## src/rtl/des_ks_pkg.sv

```systemverilog
// Shared constants and helpers for the DES key schedule: PC1/PC2 tables
// (1-based DES bit numbering, bit 1 = MSB), default shift schedule,
// schedule total helper, and the FSM state type.
package des_ks_pkg;

  localparam int ROUND_W = 4;

  typedef enum logic {IDLE, RUN} ks_state_e;

  // Standard DES rotate amounts 1,1,2,2,2,2,2,2,1,2,2,2,2,2,2,1; round 1 in the MSB field
  localparam logic [31:0] DES_SHIFT_SCHED = 32'h5AAA_6AA9;

  localparam int PC1_TAB [56] = '{
    57, 49, 41, 33, 25, 17,  9,
     1, 58, 50, 42, 34, 26, 18,
    10,  2, 59, 51, 43, 35, 27,
    19, 11,  3, 60, 52, 44, 36,
    63, 55, 47, 39, 31, 23, 15,
     7, 62, 54, 46, 38, 30, 22,
    14,  6, 61, 53, 45, 37, 29,
    21, 13,  5, 28, 20, 12,  4
  };

  localparam int PC2_TAB [48] = '{
    14, 17, 11, 24,  1,  5,
     3, 28, 15,  6, 21, 10,
    23, 19, 12,  4, 26,  8,
    16,  7, 27, 20, 13,  2,
    41, 52, 31, 37, 47, 55,
    30, 40, 51, 45, 33, 48,
    44, 49, 39, 56, 34, 53,
    46, 42, 50, 36, 29, 32
  };

  // Sum of the first 'rounds' schedule entries, modulo the 28-bit half width
  function automatic int sched_total(input logic [31:0] sched, input int rounds);
    int sum;
    sum = 0;
    for (int i = 0; i < 16; i++) begin
      if (i < rounds) sum += int'(sched[2*i +: 2]);
    end
    return sum % 28;
  endfunction

  // PC1: 64-bit key (parity bits dropped) to 56-bit {C,D}
  function automatic logic [55:0] pc1(input logic [63:0] k);
    logic [55:0] r;
    for (int i = 0; i < 56; i++) r[55-i] = k[64-PC1_TAB[i]];
    return r;
  endfunction

  // PC2: 56-bit {C,D} to 48-bit subkey
  function automatic logic [47:0] pc2(input logic [55:0] cd);
    logic [47:0] r;
    for (int i = 0; i < 48; i++) r[47-i] = cd[56-PC2_TAB[i]];
    return r;
  endfunction

  // 28-bit circular left rotate; used only with elaboration-time amounts
  function automatic logic [27:0] rotl28(input logic [27:0] x, input int n);
    logic [55:0] t;
    t = {x, x} << (n % 28);
    return t[55:28];
  endfunction

endpackage

```

## src/rtl/des_key_schedule_stream_if.sv

```systemverilog
// Key-in / subkey-out handshake bundle for the streaming key schedule.
// master = key source and subkey consumer, slave = the key schedule.
interface des_key_schedule_stream_if;
  import des_ks_pkg::*;

  logic               key_valid;
  logic               key_ready;
  logic [63:0]        key;
  logic               decrypt;
  logic               sk_valid;
  logic               sk_ready;
  logic [47:0]        sk_data;
  logic [ROUND_W-1:0] sk_round;
  logic               sk_last;
  logic               busy;

  modport master (
    output key_valid, key, decrypt, sk_ready,
    input  key_ready, sk_valid, sk_data, sk_round, sk_last, busy
  );

  modport slave (
    input  key_valid, key, decrypt, sk_ready,
    output key_ready, sk_valid, sk_data, sk_round, sk_last, busy
  );

endinterface

```

## src/rtl/des_ks_rotator.sv

```systemverilog
// 28-bit circular rotator for one key half: dir 0 = left, 1 = right,
// amount 0..2 (0 passes the half through unchanged).
module des_ks_rotator
  import des_ks_pkg::*;
(
  input  logic [27:0] value,
  input  logic        dir,
  input  logic [1:0]  amt,
  output logic [27:0] result
);

  // Select the rotated half by direction and amount
  always_comb begin
    result = value;
    case (amt)
      2'd1:    result = dir ? {value[0], value[27:1]}   : {value[26:0], value[27]};
      2'd2:    result = dir ? {value[1:0], value[27:2]} : {value[25:0], value[27:26]};
      default: result = value;
    endcase
  end

endmodule

```

## src/rtl/des_key_schedule_stream.sv

```systemverilog
// Streaming DES key schedule: loads a key, then emits one PC2 subkey per
// accepted beat in encrypt (K1..Kn) or decrypt (Kn..K1) order, with
// back-pressure and zero-bubble reload on the last beat.
module des_key_schedule_stream
  import des_ks_pkg::*;
#(
  parameter int                  ROUNDS      = 16,
  parameter logic [2*ROUNDS-1:0] SHIFT_SCHED = DES_SHIFT_SCHED
) (
  input  logic                     clk,
  input  logic                     rst,
  des_key_schedule_stream_if.slave bus
);

  // Load rotations: first schedule entry for encrypt, whole-schedule total for decrypt
  localparam int ENC_LOAD = int'(SHIFT_SCHED[2*ROUNDS-2 +: 2]);
  localparam int DEC_LOAD = sched_total(32'(SHIFT_SCHED), ROUNDS);
  localparam logic [ROUND_W-1:0] PENULT = (ROUNDS >= 2) ? ROUND_W'(ROUNDS - 2) : '0;
  localparam logic FIRST_IS_LAST = (ROUNDS == 1);

  if (ROUNDS < 1 || ROUNDS > 16) begin : g_bad_rounds
    $error("des_key_schedule_stream: ROUNDS must be in 1..16");
  end

  for (genvar g = 0; g < ROUNDS; g++) begin : g_chk
    if (SHIFT_SCHED[2*g +: 2] == 2'd3) begin : g_bad_shift
      $error("des_key_schedule_stream: SHIFT_SCHED entries must be 0..2");
    end
  end

  ks_state_e          state;
  logic [27:0]        c_reg, d_reg;
  logic [27:0]        c_step, d_step;
  logic [27:0]        c_load, d_load;
  logic [55:0]        pc1_key;
  logic [ROUND_W-1:0] round_cnt;
  logic               valid_reg, last_reg, busy_reg, mode_reg;
  logic               key_rdy, accept, take;
  logic [1:0]         enc_tab [16];
  logic [1:0]         dec_tab [16];
  logic [1:0]         step_amt;

  // Per-position step amounts, indexed by the current 0-based stream position.
  // Encrypt moves K(p+1) -> K(p+2) using entry p+2; decrypt moves K(n-p) -> K(n-p-1)
  // using entry n-p, which sits at bit 2*p of the schedule.
  for (genvar g = 0; g < 16; g++) begin : g_tab
    if (g + 2 <= ROUNDS) begin : g_enc
      assign enc_tab[g] = SHIFT_SCHED[2*(ROUNDS-g-2) +: 2];
    end else begin : g_enc_none
      assign enc_tab[g] = 2'd0;
    end
    if (g < ROUNDS) begin : g_dec
      assign dec_tab[g] = SHIFT_SCHED[2*g +: 2];
    end else begin : g_dec_none
      assign dec_tab[g] = 2'd0;
    end
  end

  assign pc1_key = pc1(bus.key);
  assign c_load  = bus.decrypt ? rotl28(pc1_key[55:28], DEC_LOAD) : rotl28(pc1_key[55:28], ENC_LOAD);
  assign d_load  = bus.decrypt ? rotl28(pc1_key[27:0], DEC_LOAD)  : rotl28(pc1_key[27:0], ENC_LOAD);

  assign step_amt = mode_reg ? dec_tab[round_cnt] : enc_tab[round_cnt];

  des_ks_rotator u_rot_c (
    .value  (c_reg),
    .dir    (mode_reg),
    .amt    (step_amt),
    .result (c_step)
  );

  des_ks_rotator u_rot_d (
    .value  (d_reg),
    .dir    (mode_reg),
    .amt    (step_amt),
    .result (d_step)
  );

  // A key is taken when idle or in the same cycle the last subkey is consumed
  assign key_rdy = !rst && ((state == IDLE) || (last_reg && bus.sk_ready));
  assign accept  = bus.key_valid && key_rdy;
  assign take    = valid_reg && bus.sk_ready;

  // Control FSM plus C/D state; accept takes priority so a last-beat reload has no gap
  always_ff @(posedge clk) begin
    if (rst) begin
      state     <= IDLE;
      valid_reg <= 1'b0;
      busy_reg  <= 1'b0;
      last_reg  <= 1'b0;
      round_cnt <= '0;
      mode_reg  <= 1'b0;
      c_reg     <= '0;
      d_reg     <= '0;
    end else if (accept) begin
      state     <= RUN;
      valid_reg <= 1'b1;
      busy_reg  <= 1'b1;
      last_reg  <= FIRST_IS_LAST;
      round_cnt <= '0;
      mode_reg  <= bus.decrypt;
      c_reg     <= c_load;
      d_reg     <= d_load;
    end else if (take) begin
      if (last_reg) begin
        state     <= IDLE;
        valid_reg <= 1'b0;
        busy_reg  <= 1'b0;
        last_reg  <= 1'b0;
        round_cnt <= '0;
      end else begin
        round_cnt <= round_cnt + ROUND_W'(1);
        last_reg  <= (round_cnt == PENULT);
        c_reg     <= c_step;
        d_reg     <= d_step;
      end
    end
  end

  assign bus.key_ready = key_rdy;
  assign bus.sk_valid  = valid_reg;
  assign bus.sk_data   = pc2({c_reg, d_reg});
  assign bus.sk_round  = round_cnt;
  assign bus.sk_last   = last_reg;
  assign bus.busy      = busy_reg;

endmodule

```

## src/flat_wrapper.sv

```systemverilog
// flat-port wrapper written by rule: the top's interface ports become plain ports
module des_key_schedule_stream_flat import des_ks_pkg::*;
#(
  parameter int                  ROUNDS      = 16,
  parameter logic [2*ROUNDS-1:0] SHIFT_SCHED = DES_SHIFT_SCHED
)
  (clk, rst, bus_key_valid, bus_key, bus_decrypt, bus_sk_ready, bus_key_ready, bus_sk_valid, bus_sk_data, bus_sk_round, bus_sk_last, bus_busy);
  des_key_schedule_stream_if bus_i ();
  input  logic clk;
  input  logic rst;
  input wire logic [$bits(bus_i.key_valid)-1:0] bus_key_valid;
  input wire logic [$bits(bus_i.key)-1:0] bus_key;
  input wire logic [$bits(bus_i.decrypt)-1:0] bus_decrypt;
  input wire logic [$bits(bus_i.sk_ready)-1:0] bus_sk_ready;
  output wire logic [$bits(bus_i.key_ready)-1:0] bus_key_ready;
  output wire logic [$bits(bus_i.sk_valid)-1:0] bus_sk_valid;
  output wire logic [$bits(bus_i.sk_data)-1:0] bus_sk_data;
  output wire logic [$bits(bus_i.sk_round)-1:0] bus_sk_round;
  output wire logic [$bits(bus_i.sk_last)-1:0] bus_sk_last;
  output wire logic [$bits(bus_i.busy)-1:0] bus_busy;
  assign bus_i.key_valid = bus_key_valid;
  assign bus_i.key = bus_key;
  assign bus_i.decrypt = bus_decrypt;
  assign bus_i.sk_ready = bus_sk_ready;
  assign bus_key_ready = bus_i.key_ready;
  assign bus_sk_valid = bus_i.sk_valid;
  assign bus_sk_data = bus_i.sk_data;
  assign bus_sk_round = bus_i.sk_round;
  assign bus_sk_last = bus_i.sk_last;
  assign bus_busy = bus_i.busy;
  des_key_schedule_stream #(.ROUNDS(ROUNDS), .SHIFT_SCHED(SHIFT_SCHED)) u_core (.clk(clk), .rst(rst), .bus(bus_i));
endmodule
```

## config.mk

```make
export PLATFORM = asap7
export DESIGN_NAME = des_key_schedule_stream_flat
export DESIGN_NICKNAME = d
export VERILOG_FILES = /design/src/rtl/des_ks_pkg.sv /design/src/rtl/des_key_schedule_stream_if.sv /design/src/rtl/des_ks_rotator.sv /design/src/rtl/des_key_schedule_stream.sv /design/src/flat_wrapper.sv
export SDC_FILE = /design/constraint.sdc
export NUM_CORES = 1
export LEC_CHECK = 0
export BUFFER_PORTS_ARGS = -buffer_cell BUFx2_ASAP7_75t_R
export CAP_MARGIN = 10
export CORE_AREA = 1.2 1.2 15.7 15.9
export CORNER = WC
export CTS_BUF_LIST = BUFx16f_ASAP7_75t_R
export DETAILED_ROUTE_END_ITERATION = 8
export DIE_AREA = 0 0 16.9 17.1
export HOLD_SLACK_MARGIN = 10.0
export PLACE_DENSITY = 0.83
export SYNTH_ARGS = -nofsm -noshare
export SYNTH_HDL_FRONTEND = slang
export SYNTH_SLANG_ARGS = --single-unit
export TNS_END_PERCENT = 5
```

## constraint.sdc

```tcl
# times in ps, capacitances in fF
create_clock -name clk -period 390 [get_ports clk]
set_clock_uncertainty 20 [all_clocks]
set_input_delay 78 -clock clk [delete_from_list [all_inputs] [get_ports clk]]
set_output_delay 78 -clock clk [all_outputs]
set_load 2 [all_outputs]
```

==> results of run 1 <==
[final cells by class]
| type | instances | area [sq um] | area share |
|---|---|---|---|
| flip-flops and latches | 63 | 18.4 | 0.162 |
| clock inverters | 7 | 0.394 | 0.00346 |
| well taps | 106 | 3.09 | 0.0272 |
| repair buffers | 174 | 16.0 | 0.141 |
| inverters | 94 | 4.18 | 0.0368 |
| multi-input cells | 485 | 68.7 | 0.605 |
| clock buffers | 9 | 2.89 | 0.0254 |
[metal layers]
layer | track usage | up-vias
M4 | 0.0194 | 84
M5 | 0.0274 | 0
M6 | 0 | 0
M7 | 0 | -
M3 | 0.173 | 423
M2 | 0.205 | 3982
M1 | - | 2860
[worst register-to-register path, stage by stage (launching register included)]
cell	delay (ps)
DFFHQNx1_ASAP7_75t_R	98
AOI211x1_ASAP7_75t_R	61
BUFx3_ASAP7_75t_R	50
NOR2x2_ASAP7_75t_R	23
BUFx6f_ASAP7_75t_R	36
BUFx4f_ASAP7_75t_R	36
AOI21x1_ASAP7_75t_R	19
AOI221x1_ASAP7_75t_R	23
[per-stage QoR]
step           hold WS, ps  worst slack [ps]  utilization
6_report              51.1             -1.34        0.551
5_1_grt               51.2             -13.9        0.551
4_1_cts               47.5             -4.31        0.541
3_5_place_dp          73.4             -1.28        0.524
3_3_place_gp          74.1              2.96        0.524
2_1_floorplan         68.9             -3.63            -
[synth_stat cells]
cell and number:
AND4x1_ASAP7_75t_R 3, OA21x2_ASAP7_75t_R 92, AO21x1_ASAP7_75t_R 32, AOI21x1_ASAP7_75t_R 58, BUFx12f_ASAP7_75t_R 4, AO31x2_ASAP7_75t_R 56
BUFx3_ASAP7_75t_R 15, BUFx2_ASAP7_75t_R 99, BUFx4f_ASAP7_75t_R 4, AOI211x1_ASAP7_75t_R 1, DFFHQNx1_ASAP7_75t_R 63, INVx2_ASAP7_75t_R 4
OR5x1_ASAP7_75t_R 1, OA211x2_ASAP7_75t_R 1, NAND2x1_ASAP7_75t_R 85, OA33x2_ASAP7_75t_R 1, OAI21x1_ASAP7_75t_R 1, AND2x2_ASAP7_75t_R 3
OA221x2_ASAP7_75t_R 56, INVx1_ASAP7_75t_R 90, BUFx6f_ASAP7_75t_R 9, NOR2x1_ASAP7_75t_R 32, OR3x1_ASAP7_75t_R 3, AND3x1_ASAP7_75t_R 4
AOI221x1_ASAP7_75t_R 56
[kinds of logic (layout without fill, tap and decap cells)]
| group | after synthesis | after routing | share of synthesized area |
|---|---|---|---|
| compound gates | 354 | 354 | 0.557 |
| buf+inv | 225 | 284 | 0.151 |
| flops | 63 | 63 | 0.179 |
| simple gates | 131 | 131 | 0.113 |
[report_power, final]
part	internal, uW	total (uW)	switching [uW]
Clock	127	197	70.6
Combinational	105	226	120
Sequential	170	184	13.6
[what timing repair did]
item | 4_1_cts | 5_1_grt
setup endpoints to repair | 10 | 57
pin swaps | 20 | 9
resized for setup | 4 | 24
setup buffers | 1 | 7
gates cloned | 0 | 4
[final timing paths]
kind	from	endpoint	slack (ps)	cells after the start
min	rst	u_core.state	51	3
max	u_core.bus.sk_round[3]	u_core.d_reg[12]	-1	7
max reg2reg	u_core.bus.sk_round[3]	u_core.d_reg[12]	-1	7
min reg2reg	u_core.c_reg[1]	u_core.c_reg[1]	74	1
==> run metrics, run 1 <==
sum of M4 wire segment lengths after detailed routing=201 um; number of hold buffers added after cts=0; post-synthesis register bit count=63; # placed instances=910; delay of the slowest cell on the worst path=98 ps; synthesis-to-finish area growth=10.9%; count of nets after finishing=896; synth warn=1; number of instances in the synthesized netlist=773; Synth cell types=25; vias in the first global route=6825; Post-Syn Area=102 sq um; maximum number of pins on one net before global-route repair=30; latest clock arrival within the worst-skew pair=65 ps; Synth Net Count=842; area leader, netlist=DFFHQNx1_ASAP7_75t_R; Cell Area, Placed=108 sq um; WP data arrival=409 ps; hold crit path type=primary input to register; Max transition margin=0.417; fraction of final layout cells with drive strength greater than 1=0.489; final cell count without fillers=938; TritonCTS clock tree=built; root buffer cell=BUFx16f_ASAP7_75t_R; initial core utilization=0.497; routed vias=7349; TritonCTS sink count=63; WS Path Type=register to register; number of top-level pins=125; starting DRC count in detailed routing=199; DRC errors left=0; wire length of the first global-routing pass=3360 um; post-layout power=608 uW; average via count per standard cell=a little under 8; Worst IR Drop VDD=between 2 and 2.5 mV; number of buffers and inverters on the critical path=3; Setup Viol. Count Final=3; total clock buffers created by CTS=9; kind of end point of the critical path=register; clock period minus worst slack=391 ps; RSZ-0062 raised after global routing=true; Final ANT Viol Nets=0; vertical die dimension=approximately 17 um; M3 WL post-DR=1040 um; final routed wire length divided by cell count=approximately 2.3 um; Slowest cell on crit path=DFFHQNx1_ASAP7_75t_R; Initial DRT Pass Iterations=4; fill cell count=992; total congestion overflow after global routing=0; outcome=complete, but fails checks; family of cells with the greatest summed delay on the critical path=buffers and inverters; Horiz. Die Dim=16.9 um; Static Leak=1.31 uW; post-route setup TNS=-2.49 ps; CP cell instances=AOI211x1, BUFx3, NOR2x2, BUFx6f, BUFx4f, AOI21x1, AOI221x1; routed wire length=2160 um; H-tree lvl count=3; Worst setup SP type=register; largest buffer count on any clock path=2; violated checks=setup timing; share of the synthesized area in the top cell type=0.179; crit share post-route=1.00; power density normalized to cell area=5340 mW/mm^2; post-synthesis sequential area ratio=0.179; number of maximum-capacitance violations=0; Setup WS post-layout=-1.34 ps; clock slew at the register clock pins of the worst setup and hold paths=14 ps; number of max-slew violations in the final report=0; Synth Area per Inst=0.133 sq um; top cells by area, synth=DFFHQNx1_ASAP7_75t_R 18%, AO31x2_ASAP7_75t_R 13%, OA221x2_ASAP7_75t_R 13%; number of port buffers=116; slew at the pin with the worst max-slew slack=~190 ps; data required time of the worst path=408 ps; sum of routed wire segments on M2=835 um; count of antenna diodes in the layout=0; maximum clock rate=about 2600 MHz; core area=206 sq um; final weighted congestion of routability-driven global placement=between 0.5 and 0.6; half-perimeter wire length of the detailed placement result=1540 um; DR top layer=M5; commonest non-fill, non-tap cell in the layout=BUFx2_ASAP7_75t_R; final-report hold violation count=0; Core Rows=53; most used cells in the layout excluding fill and tap cells=125 x BUFx2_ASAP7_75t_R, 92 x OA21x2_ASAP7_75t_R, 90 x INVx1_ASAP7_75t_R; final instance area=114 sq um; crit-path max FO=5; floorplan die area=slightly below 300 sq um; gr usage total=0.0874
Note: power is estimated with default switching activity, not from simulation.
==> run 2, diff against run 1 <==
==> constraint.sdc (replaced) <==
# times in ps, capacitances in fF
create_clock -name clk -period 390 [get_ports clk]
set_clock_uncertainty 20 [all_clocks]
set_input_delay 58.5 -clock clk [delete_from_list [all_inputs] [get_ports clk]]
set_output_delay 58.5 -clock clk [all_outputs]
set_load 2 [all_outputs]
==> run 2 against run 1 <==
- the run now ends clean
- register-to-register slack gained 2 ps
- combinational power shrank 2%
- worst hold slack lost 20 ps
- non-clock buffer count shrank 14
- utilization shrank 1.1 points
- global-route usage shrank 0.28 points
- via count is essentially flat
- maximum frequency grew 0.46%
- die area is the same
- first-iteration DRC count shrank 18%
- final area shrank 1.9%
==> run metrics, run 2 (synthesis results as in run 1) <==
H-tree lvl count=3 (unchanged); number of cells on the worst reg-to-reg path=6 (-1); final weighted congestion of routability-driven global placement=0.550 (-0.40%); maximum clock rate=2570 MHz (+0.46%); WS Path Type=register to register; slew at the pin with the worst max-slew slack=188 ps (+1.83 ps); half-perimeter wire length of the detailed placement result=1530 um (-0.70%); Static Leak=1.23 uW (-6.3%); routed vias=7343 (-0.082%); crit-path max FO=36 (+31); Worst IR Drop VDD=2.14 mV (-7.9%); number of max-slew violations in the final report=0 (unchanged); data required time of the worst path=409 ps (about the same); total clock buffers created by CTS=9 (unchanged); number of cells on the worst hold path=2 (-1); latest clock arrival within the worst-skew pair=65 ps (about the same); synthesis-to-finish area growth=8.82%; initial core utilization=0.497 (unchanged); sum of routed wire segments on M2=836 um (+0.12%); hold slack=30.9 ps (-20.2 ps); most used cells in the layout excluding fill and tap cells=122 x BUFx2_ASAP7_75t_R, 92 x OA21x2_ASAP7_75t_R, 91 x INVx1_ASAP7_75t_R; DR top layer=M5; Cell Area, Placed=107 sq um (-0.54%); outcome=completed; Horiz. Die Dim=16.9 um (unchanged); count of nets after finishing=882 (-1.6%); gr usage total=0.0847 (-0.00276); largest buffer count on any clock path=2 (unchanged); Setup WS post-layout=0.439 ps (+1.77 ps); count of antenna diodes in the layout=0 (unchanged); WP data arrival=408 ps (about the same); clock slew at the register clock pins of the worst setup and hold paths=15 ps (about the same); DRC errors left=0 (unchanged); number of maximum-capacitance violations=0 (unchanged); Setup Viol. Count Final=0 (-3); crit share post-route=0.999 (-0.00455); clock period minus worst slack=390 ps (-1.77 ps); vias in the first global route=6609 (-3.2%); M3 WL post-DR=968 um (-7.3%); Max transition margin=0.411 (-0.00571); final routed wire length divided by cell count=2.24 um (-2.5%); core area=206 sq um (unchanged); setup slack after placement=-13.6 ps (-12.3 ps); average via count per standard cell=7.95 (+1.4%); Final ANT Viol Nets=0 (unchanged); number of top-level pins=125 (unchanged); number of hold buffers added after cts=0 (unchanged); floorplan die area=289 sq um (unchanged); kind of end point of the critical path=register; fraction of final layout cells with drive strength greater than 1=0.478 (-0.0112); Initial DRT Pass Iterations=4 (unchanged); number of port buffers=116 (unchanged); RSZ-0062 raised after global routing=true; Worst setup SP type=register; power density normalized to cell area=5410 mW/mm^2 (+1.2%); root buffer cell=BUFx16f_ASAP7_75t_R; final instance area=112 sq um (-1.9%); utilization after layout=0.541 (-0.0105); routed wire length=2070 um (-3.9%); vertical die dimension=17.1 um (unchanged); TritonCTS clock tree=built; Core Rows=53 (unchanged); commonest non-fill, non-tap cell in the layout=BUFx2_ASAP7_75t_R; post-route setup TNS=0 ps (+2.49 ps); final-report hold violation count=0 (unchanged); total congestion overflow after global routing=0 (unchanged); wire length of the first global-routing pass=3260 um (-3.0%); starting DRC count in detailed routing=163 (-18%); hold crit path type=primary input to register; TritonCTS sink count=63 (unchanged); sum of M4 wire segment lengths after detailed routing=190 um (-5.5%); maximum number of pins on one net before global-route repair=37 (+23%)
-- run 2: cell count changes in the layout (fill, tap and decap cells not counted), sizes merged --
cell	change
BUF	-14
-- run 2: path summary, 6_finish.rpt --
kind / start / to / slack, ps
hold / removal: bus_key_valid / u_core.state / 31
hold reg to reg: u_core.c_reg[1] / u_core.c_reg[1] / 73
setup reg to reg: u_core.mode_reg / u_core.d_reg[7] / 0.4
setup / recovery: u_core.mode_reg / u_core.d_reg[7] / 0.4
-- run 2: worst max-delay path: stages (launching register included) --
cell	delay, ps
DFFHQNx3_ASAP7_75t_R	107
BUFx6f_ASAP7_75t_R	44
BUFx6f_ASAP7_75t_R	51
NAND2x1_ASAP7_75t_R	47
OA221x2_ASAP7_75t_R	42
AOI21x1_ASAP7_75t_R	14
AOI221x1_ASAP7_75t_R	24
-- run 2: final cells by class --
class	count	area [sq um]
clock inverter	7	0.408
timing repair buffer	160	14.0
tap	106	3.09
multi-input combinational	485	68.6
inverter	94	4.17
fill	984	94.8
clock buffer	9	2.89
sequential	63	18.4
-- run 2: routing by layer --
metal / up-vias / GRT usage
M1: 2832 / -
M2: 4035 / 0.205
M3: 395 / 0.159
M4: 81 / 0.0220
M5: 0 / 0.0274
M6: 0 / 0
M7: - / 0
-- run 2: timing repair --
item	4_1_cts	5_1_grt
resized for setup	3	17
setup buffers	0	1
cloned	0	1
endpoints found under the setup margin	54	57
pin swaps	0	7
-- run 2: stage by stage --
step,power [uW],instances
CTS,603,922
detailed placement,407,906
finish,603,924
floorplan,381,773
global route,621,924
global placement,404,906
-- run 2: power by group --
group          internal, uW  leakage [uW]  switching (uW)
clock                   127        0.0686            71.6
sequential              170         0.173            13.4
combinational           102         0.985             117
==> run 3, diff against run 2 <==
--- a/config.mk
+++ b/config.mk
@@ -7,13 +7,15 @@
 export LEC_CHECK = 0
 export BUFFER_PORTS_ARGS = -buffer_cell BUFx2_ASAP7_75t_R
 export CAP_MARGIN = 10
-export CORE_AREA = 1.2 1.2 15.7 15.9
+export CELL_PAD_IN_SITES_DETAIL_PLACEMENT = 1
+export CELL_PAD_IN_SITES_GLOBAL_PLACEMENT = 1
+export CORE_AREA = 1.2 1.2 17 17.2
 export CORNER = WC
 export CTS_BUF_LIST = BUFx16f_ASAP7_75t_R
 export DETAILED_ROUTE_END_ITERATION = 8
-export DIE_AREA = 0 0 16.9 17.1
+export DIE_AREA = 0 0 18.2 18.4
 export HOLD_SLACK_MARGIN = 10.0
-export PLACE_DENSITY = 0.83
+export PLACE_DENSITY = 0.86
 export SYNTH_ARGS = -nofsm -noshare
 export SYNTH_HDL_FRONTEND = slang
 export SYNTH_SLANG_ARGS = --single-unit
==> run 3 against run 2 <==
- the run now ends with setup timing unresolved
- clock power grew 23%
- die area grew 16%
- global-route usage shrank 0.19 points
- combinational power grew 2%
- utilization shrank 8.2 points
- final area grew 1.3%
- first-iteration DRC count grew 2.5%
- sequential cell count is the same
- clock-buffer cell count grew 3
- worst hold slack lost 12 ps
- register-to-register slack is essentially flat
- sequential share of layout area shrank 0.21 points
==> run metrics, run 3 (synthesis results as in run 1) <==
final weighted congestion of routability-driven global placement=0.536 (-2.4%); combined area of the multi-input logic cells=68.6 sq um (unchanged); Horiz. Die Dim=18.2 um (+7.7%); clock slew at the register clock pins of the worst setup and hold paths=16 ps (about the same); initial core utilization=0.417 (-0.0803); Slowest cell on crit path=DFFHQNx1_ASAP7_75t_R; maximum number of pins on one net before global-route repair=30 (-19%); sum of M4 wire segment lengths after detailed routing=193 um (+1.6%); Worst IR Drop VDD=3.15 mV (+47%); Reg-to-Reg Start=u_core.bus.sk_round[3]; Static Leak=1.25 uW (+2.1%); Setup WS post-layout=-0.991 ps (-1.43 ps); start point of the worst min-delay path=bus_decrypt; number of top-level pins=125 (unchanged); WS Path Type=register to register; area taken by flip-flops and latches=18.4 sq um (unchanged); sum of routed wire segments on M2=932 um (+11%); DRC errors left=0 (unchanged); commonest non-fill, non-tap cell in the layout=BUFx2_ASAP7_75t_R; Psw=212 uW (+4.8%); TritonCTS clock tree=built; # placed instances=915 (+0.99%); latest clock arrival within the worst-skew pair=67 ps (+2 ps); delay of the slowest cell on the worst path=96 ps (-11 ps); sequential share of power=0.282 (-0.023); M3 WL post-DR=1140 um (+17%); kind of end point of the critical path=register; floorplan die area=335 sq um (+16%); utilization after layout=0.459 (-0.0816); Core Rows=58 (+9.4%); final cell count without fillers=937 (+1.4%); synthesis-to-finish area growth=10.2%; final instance area=113 sq um (+1.3%); crit share post-route=1.00 (+0.00366); final-report hold violation count=0 (unchanged); routed wire length=2340 um (+13%); number of cells on the worst hold path=2 (unchanged); r2r endpoint=u_core.d_reg[2]; Final ANT Viol Nets=0 (unchanged); number of hold buffers added after cts=0 (unchanged); power density normalized to cell area=5780 mW/mm^2 (+7.0%); number of port buffers=116 (unchanged); half-perimeter wire length of the detailed placement result=1670 um (+9.7%); H-tree lvl count=3 (unchanged); clock network power share=0.375 (+0.046); data required time of the worst path=408 ps (about the same); root buffer cell=BUFx16f_ASAP7_75t_R; total congestion overflow after global routing=0 (unchanged); final routed wire length divided by cell count=2.50 um (+11%); TritonCTS sink count=63 (unchanged); outcome=complete, but fails checks; routed vias=7510 (+2.3%); core area=246 sq um (+19%); Setup Viol. Count Final=2 (+2); number of max-slew violations in the final report=0 (unchanged); count of antenna diodes in the layout=0 (unchanged); fill cell count=1535 (+56%); number of maximum-capacitance violations=0 (unchanged); fraction of final layout cells with drive strength greater than 1=0.481 (+0.00313); violated checks=setup timing; most used cells in the layout excluding fill and tap cells=124 x BUFx2_ASAP7_75t_R, 92 x OA21x2_ASAP7_75t_R, 90 x INVx1_ASAP7_75t_R; switching share of total power=0.325 (-0.0111); terminating pin of the worst hold path=u_core.mode_reg; post-layout power=653 uW (+8.3%); largest buffer count on any clock path=2 (unchanged); count of nets after finishing=885 (+0.34%); family of cells with the greatest summed delay on the critical path=compound AO/OA/AOI/OAI gates; slew at the pin with the worst max-slew slack=197 ps (+8.57 ps); Cell Area, Placed=108 sq um (+0.23%); total clock buffers created by CTS=9 (unchanged); wire length of the first global-routing pass=3640 um (+12%); number of buffers and inverters on the critical path=3 (+1); hold crit path type=primary input to register; Initial DRT Pass Iterations=4 (unchanged); RSZ-0062 raised after global routing=true; maximum clock rate=2560 MHz (-0.37%); gr usage total=0.0828 (-0.00187); vertical die dimension=18.4 um (+7.6%); number of cells on the worst reg-to-reg path=6 (unchanged); part of the total power dissipated in combinational logic=0.344 (-0.022); Int Power=440 uW (+10%); starting DRC count in detailed routing=167 (+2.5%); crit-path max FO=28 (-22%); clock period minus worst slack=391 ps (+1.43 ps); slack of the worst reg-to-reg path=-1 ps (about the same); WP data arrival=409 ps (about the same); Max transition margin=0.385 (-0.0268); average via count per standard cell=8.01 (+0.86%); Worst setup SP type=register; hold slack=19.0 ps (-11.9 ps); CP cell instances=BUFx3, INVx2, AND4x1, OA33x2, BUFx12f, AOI221x1; vias in the first global route=7122 (+7.8%)
-- run 3: area by class of cell --
cell class              instances  area share
clock buffers                  12      0.0341
multi-input cells             485       0.608
flip-flops and latches         63       0.163
clock inverters                 4     0.00219
well taps                     116      0.0299
inverters                      94      0.0369
repair buffers                163       0.126
-- run 3: worst max path at each step --
stage | start | end | slack [ps] | cells after the start
2_1_floorplan | u_core.bus.sk_last | bus_key_ready | 0.3 | 6
3_3_place_gp | u_core.bus.sk_round[0] | u_core.c_reg[21] | 10 | 5
3_5_place_dp | u_core.bus.sk_round[0] | u_core.c_reg[8] | 4 | 5
4_1_cts | u_core.bus.sk_round[0] | u_core.c_reg[21] | -4 | 5
5_1_grt | u_core.bus.sk_round[3] | u_core.d_reg[7] | -11 | 6
6_report | u_core.bus.sk_round[3] | u_core.d_reg[2] | -1 | 6
-- run 3: power groups by stage --
stage | combinational [uW] | sequential (uW) | clock (uW)
after floorplan | 196 | 185 | 0
after global placement | 218 | 187 | 0
after detailed placement | 222 | 187 | 0
after CTS | 223 | 184 | 245
after global routing | 235 | 185 | 251
final | 225 | 184 | 245
-- run 3: per-layer routing --
layer,vias to the layer above,track usage,share of wire
M1,2838,-,-
M2,4226,0.192,0.40
M3,366,0.163,0.49
M4,80,0.0256,0.083
M5,0,0.0235,0.033
M6,0,0,0
M7,-,0,0
-- run 3: timing repair --
item	CTS	global route
setup buffers	1	4
setup endpoints to repair	3	57
resized for setup	0	15
gates cloned	0	1
pin swaps	0	4
-- run 3: stage by stage --
stage | TNS, ps | setup WS (ps)
after detailed placement | 0 | 4.00
final | -1.31 | -0.991
after global placement | 0 | 9.96
after floorplan | 0 | 0.257
after global routing | -276 | -10.7
after CTS | -3.76 | -3.59
